==> config.mk <==
export PLATFORM = ihp-sg13g2
export DESIGN_NAME = nbit_regfile
export DESIGN_NICKNAME = d
export VERILOG_FILES = /design/src/rtl/nbit_regfile.sv
export SDC_FILE = /design/constraint.sdc
export NUM_CORES = 1
export LEC_CHECK = 0
export ABC_CLOCK_PERIOD_IN_PS = 2000
export BUFFER_PORTS_ARGS = -buffer_cell sg13g2_buf_2
export CAP_MARGIN = 25
export CELL_PAD_IN_SITES_DETAIL_PLACEMENT = 1
export CELL_PAD_IN_SITES_GLOBAL_PLACEMENT = 1
export CORE_AREA = 18 18 127 130
export DETAILED_ROUTE_END_ITERATION = 10
export DIE_AREA = 0 0 145 148
export PLACE_DENSITY = 0.72
export SKIP_CTS_REPAIR_TIMING = 1
export SYNTH_ARGS = -nofsm -noshare
export SYNTH_HDL_FRONTEND = slang
export SYNTH_SLANG_ARGS = --single-unit
export TNS_END_PERCENT = 100
==> constraint.sdc <==
create_clock -name Clk -period 2 [get_ports Clk]
set_input_delay 0.4 -clock Clk [delete_from_list [all_inputs] [get_ports Clk]]
set_output_delay 0.4 -clock Clk [all_outputs]
set_load 0.01 [all_outputs]
==> src/rtl/nbit_regfile.sv <==
// Multi-entry register file: one write port, two registered read ports with
// write-to-read bypass, per-entry valid bits and a synchronous clear.
module nbit_regfile #(
  parameter int unsigned WIDTH  = 4,
  parameter int unsigned DEPTH  = 8,
  parameter int unsigned ADDR_W = 3
) (
  input  logic              Clk,
  input  logic              Rst,
  input  logic              Clr,
  input  logic              WrEn,
  input  logic [ADDR_W-1:0] WrAddr,
  input  logic [WIDTH-1:0]  WrData,
  input  logic              RdEnA,
  input  logic [ADDR_W-1:0] RdAddrA,
  output logic [WIDTH-1:0]  RdDataA,
  output logic              RdValidA,
  input  logic              RdEnB,
  input  logic [ADDR_W-1:0] RdAddrB,
  output logic [WIDTH-1:0]  RdDataB,
  output logic              RdValidB
);

  logic [WIDTH-1:0] mem [DEPTH];
  logic [DEPTH-1:0] valid;

  logic             wr_ok;
  logic             rd_ok_a;
  logic             rd_ok_b;
  logic [WIDTH-1:0] data_nxt_a;
  logic             valid_nxt_a;
  logic [WIDTH-1:0] data_nxt_b;
  logic             valid_nxt_b;

  assign wr_ok   = WrEn && (32'(WrAddr) < DEPTH);
  assign rd_ok_a = 32'(RdAddrA) < DEPTH;
  assign rd_ok_b = 32'(RdAddrB) < DEPTH;

  // Storage array and valid vector
  always_ff @(posedge Clk or posedge Rst) begin
    if (Rst) begin
      for (int unsigned i = 0; i < DEPTH; i++) mem[i] <= '0;
      valid <= '0;
    end else if (Clr) begin
      for (int unsigned i = 0; i < DEPTH; i++) mem[i] <= '0;
      valid <= '0;
    end else if (wr_ok) begin
      mem[WrAddr]   <= WrData;
      valid[WrAddr] <= 1'b1;
    end
  end

  // Read-port next values; a same-edge write to the read address is bypassed
  always_comb begin
    data_nxt_a  = '0;
    valid_nxt_a = 1'b0;
    data_nxt_b  = '0;
    valid_nxt_b = 1'b0;
    if (wr_ok && (WrAddr == RdAddrA)) begin
      data_nxt_a  = WrData;
      valid_nxt_a = 1'b1;
    end else if (rd_ok_a) begin
      data_nxt_a  = mem[RdAddrA];
      valid_nxt_a = valid[RdAddrA];
    end
    if (wr_ok && (WrAddr == RdAddrB)) begin
      data_nxt_b  = WrData;
      valid_nxt_b = 1'b1;
    end else if (rd_ok_b) begin
      data_nxt_b  = mem[RdAddrB];
      valid_nxt_b = valid[RdAddrB];
    end
  end

  // Output registers hold their value while the read strobe is low
  always_ff @(posedge Clk or posedge Rst) begin
    if (Rst) begin
      RdDataA  <= '0;
      RdValidA <= 1'b0;
      RdDataB  <= '0;
      RdValidB <= 1'b0;
    end else if (Clr) begin
      RdDataA  <= '0;
      RdValidA <= 1'b0;
      RdDataB  <= '0;
      RdValidB <= 1'b0;
    end else begin
      if (RdEnA) begin
        RdDataA  <= data_nxt_a;
        RdValidA <= valid_nxt_a;
      end
      if (RdEnB) begin
        RdDataB  <= data_nxt_b;
        RdValidB <= valid_nxt_b;
      end
    end
  end

endmodule

==> insert_results.sql <==
INSERT INTO impl_metrics (metric_group, metric, value, unit) VALUES
('outcome', 'run_status', 'finished, final reports clean', ''),
('critical_path', 'critical_path.max_fanout', '7', ''),
('routing', 'routed.top_layer', 'Metal5', ''),
('logic_synthesis', 'synth_area', '0.00522', 'mm²'),
('routing', 'metal3WireLength', '5.15', 'mm'),
('floorplan', 'die_h', '148', 'µm'),
('logic_synthesis', 'mux_contribution_to_synthesized_area', '18.1', '%'),
('sta', 'finalWorstPathRequiredPeriod', '1220', 'ps'),
('floorplan', 'initial_utilization', '43.9', '%'),
('global_route', 'antenna_found_initial', '0', ''),
('clocking', 'clockRootBuffer', 'buf_4', ''),
('logic_synthesis', 'synth_xor_area_share', '1.67', '%'),
('clocking', 'clock_tree.buffer_depth', '2', ''),
('critical_path', 'cp.buffers_inverters', '2', ''),
('critical_path', 'criticalPathCategory', 'in -> reg', ''),
('critical_path', 'path_cells', 'buf_2, nand2b_2, buf_1, nor2_1, nand2_1, a21oi_1', ''),
('logic_synthesis', 'netlist_instances', '273', ''),
('power_and_ir_drop', 'worst_ir_drop_vdd', '0.00311', 'V'),
('floorplan', 'row_count', '29', ''),
('critical_path', 'critPathSlowestCell', 'nor2_1', ''),
('clocking', 'clock_tree_from_tritoncts', 'done', ''),
('worst_hold_path', 'hp-class', 'reg -> reg', ''),
('floorplan', 'fp.dieW', '145', 'µm'),
('logic_synthesis', 'syn-num-nets', '292', ''),
('critical_path', 'cpPeakStageDelay', '250', 'ps'),
('power_and_ir_drop', 'total_leakage_power', '0.391', 'µW'),
('placement', 'dpl-instance-area', '0.00543', 'mm²'),
('finish', 'postLayoutCellArea', '0.00559', 'mm²'),
('critical_path', 'worstPathArrival', '1330', 'ps'),
('sta', 'max_slew.worst_pin.slew', '298', 'ps'),
('logic_synthesis', 'synthSimpleGateAreaFrac', '15.0', '%'),
('finish', 'antenna-diode-count', '0', ''),
('floorplan', 'ios', '29', ''),
('critical_path', 'critical_path_sink_type', 'flip-flop', ''),
('logic_synthesis', 'synth-warning-count', '1', ''),
('global_route', 'grt_usage', '7.66', '%'),
('critical_path', 'critical_path.startpoint_type', 'input pin', ''),
('finish', 'post_route_cells_drive_above_1_share', '12.8', '%'),
('sta', 'layout_worst_path_cycle_share', '61.0', '%'),
('sta', 'slew-limit-headroom', '88.1', '%'),
('sta', 'setup_violations', '0', ''),
('routing', 'route.layer.metal2.wl', '5.77', 'mm'),
('sta', 'fin_skew', '4.80', 'ps'),
('sta', 'grt_setup_unrepaired', 'no', ''),
('logic_synthesis', 'synth-compound-area-share', '12.6', '%'),
('logic_synthesis', 'synth.ff_latch_count', '50', ''),
('sta', 'max_clock_freq', '0.820', 'GHz'),
('finish', 'fin_nets', '344', ''),
('routing', 'detail_route.vias_per_cell', '7.09', ''),
('floorplan', 'die_area', '0.0215', 'mm²'),
('logic_synthesis', 'syn_area_per_cell', '19.1', 'µm²'),
('finish', 'filler_cell_count', '787', ''),
('routing', 'totalWireLength', '11.5', 'mm'),
('routing', 'drtAntennaViolNets', '0', ''),
('global_route', 'global_route.overflow_total', '0', ''),
('routing', 'dr_total_vias', '2332', ''),
('placement', 'gpl_congestion', '0.476', ''),
('routing', 'metal4_wirelength', '541', 'µm'),
('routing', 'remaining_drc_errors', '0', ''),
('sta', 'finalHoldViolations', '0', ''),
('floorplan', 'well_tap_count', '0', ''),
('floorplan', 'fp.coreArea', '0.0119', 'mm²'),
('critical_path', 'required_time_at_the_worst_slack_endpoint', '2110', 'ps'),
('clocking', 'cts_max_level', '3', ''),
('finish', 'instances_no_fill', '329', ''),
('flow_run', 'maxCapViolCount', '0', ''),
('routing', 'detail_route.first_pass.iterations', '4', ''),
('global_route', 'vias_in_the_first_global_route', '2446', ''),
('sta', 'fin_tns_setup', '0', 'ps'),
('power_and_ir_drop', 'p_per_area', '356', 'mW/mm²'),
('clocking', 'clock_buffer_count_from_cts', '9', '');
## Yosys cell counts, drive strengths merged
master / n / area [µm²]
a21oi: 35 / 318
a22oi: 8 / 86.8
and2: 8 / 72.6
and4: 2 / 29.0
buf: 17 / 267
dfrbpq: 50 / 2450
inv: 6 / 32.7
mux2: 10 / 181
mux4: 20 / 762
nand2: 30 / 218
nand2b: 5 / 56.2
nor2: 21 / 152
nor2b: 20 / 181
nor3: 4 / 36.3
o21ai: 28 / 254
or2: 1 / 9.07
or3: 2 / 29.0
xnor2: 6 / 87.1
## layout by cell type (no fill, tap or decap), types with 9 or more instances in the layout
cell       n
o21ai_1   28
nor2b_1   20
a21oi_1   35
nand2_1   30
buf_1     29
buf_4      9
mux4_1    20
mux2_1    10
inv_1     12
dfrbpq_1  50
nor2_1    21
buf_2     29
## area by class of cell
| type | count | area, µm² | share of cell area [%] |
|---|---|---|---|
| clock buffers | 9 | 131 | 2.34 |
| clock inverters | 6 | 32.7 | 0.584 |
| inverters | 6 | 32.7 | 0.584 |
| multi-input cells | 200 | 2470 | 44.2 |
| flip-flops and latches | 50 | 2450 | 43.8 |
| repair buffers | 58 | 474 | 8.47 |
## power breakdown
part / total (µW) / switching, µW / internal (µW)
logic: 197 / 101 / 95.9
clock network: 404 / 229 / 175
registers: 1390 / 13.5 / 1380
total: 1990 / 344 / 1650
## state kept, by name (all words and copies together) (netlist names)
| signal | cells |
|---|---|
| RdDataA | 4 |
| RdDataB | 4 |
| RdValidA | 1 |
| RdValidB | 1 |
| mem | 32 |
| valid | 8 |
## per-layer routing
layer | global-route usage (%) | vias to the layer above
Metal1 | - | 1147
Metal2 | 19.8 | 1122
Metal3 | 11.7 | 60
Metal4 | 0.286 | 3
Metal5 | 0 | -
## worst paths after layout
check,start,slack (ps),end,cells past startpoint
hold / removal,RdValidA$_DFFE_PP0P_,300,RdValidA$_DFFE_PP0P_,2
setup reg to reg,valid[1]$_DFFE_PP0P_,1190,RdValidA$_DFFE_PP0P_,4
hold reg to reg,RdValidA$_DFFE_PP0P_,300,RdValidA$_DFFE_PP0P_,2
max in group asynchronous,Rst,1050,mem[6]$_DFFE_PP0P_,4
min in group asynchronous,Rst,400,valid[2]$_DFFE_PP0P_,2
setup / recovery,WrAddr[0],780,mem[6]$_DFFE_PP0P_,6
## per-stage QoR
stage | utilization [%] | setup slack [ps] | power [µW] | hold slack (ps)
final | 47.0 | 780 | 1990 | 304
after global routing | 47.0 | 763 | 2060 | 321
after CTS | 47.0 | 819 | 2000 | 305
after detailed placement | 45.7 | 595 | 1610 | 291
after global placement | 45.7 | 599 | 1600 | 297
after floorplan | - | 518 | 1550 | 279
## cell families after synthesis
| group | count (synthesis) |
|---|---|
| XOR/XNOR | 6 |
| flip-flops | 50 |
| multiplexers | 30 |
| AO/OA/AOI/OAI | 71 |
| AND/OR/NAND/NOR | 93 |
| buffers and inverters | 23 |
## worst register-to-register path: cells and delay by family (launching register included)
family        cells  stage delay (ps)
mux               2              320
flops             1              220
simple gates      2              150
No activity file was read; power rests on OpenSTA's default activity.
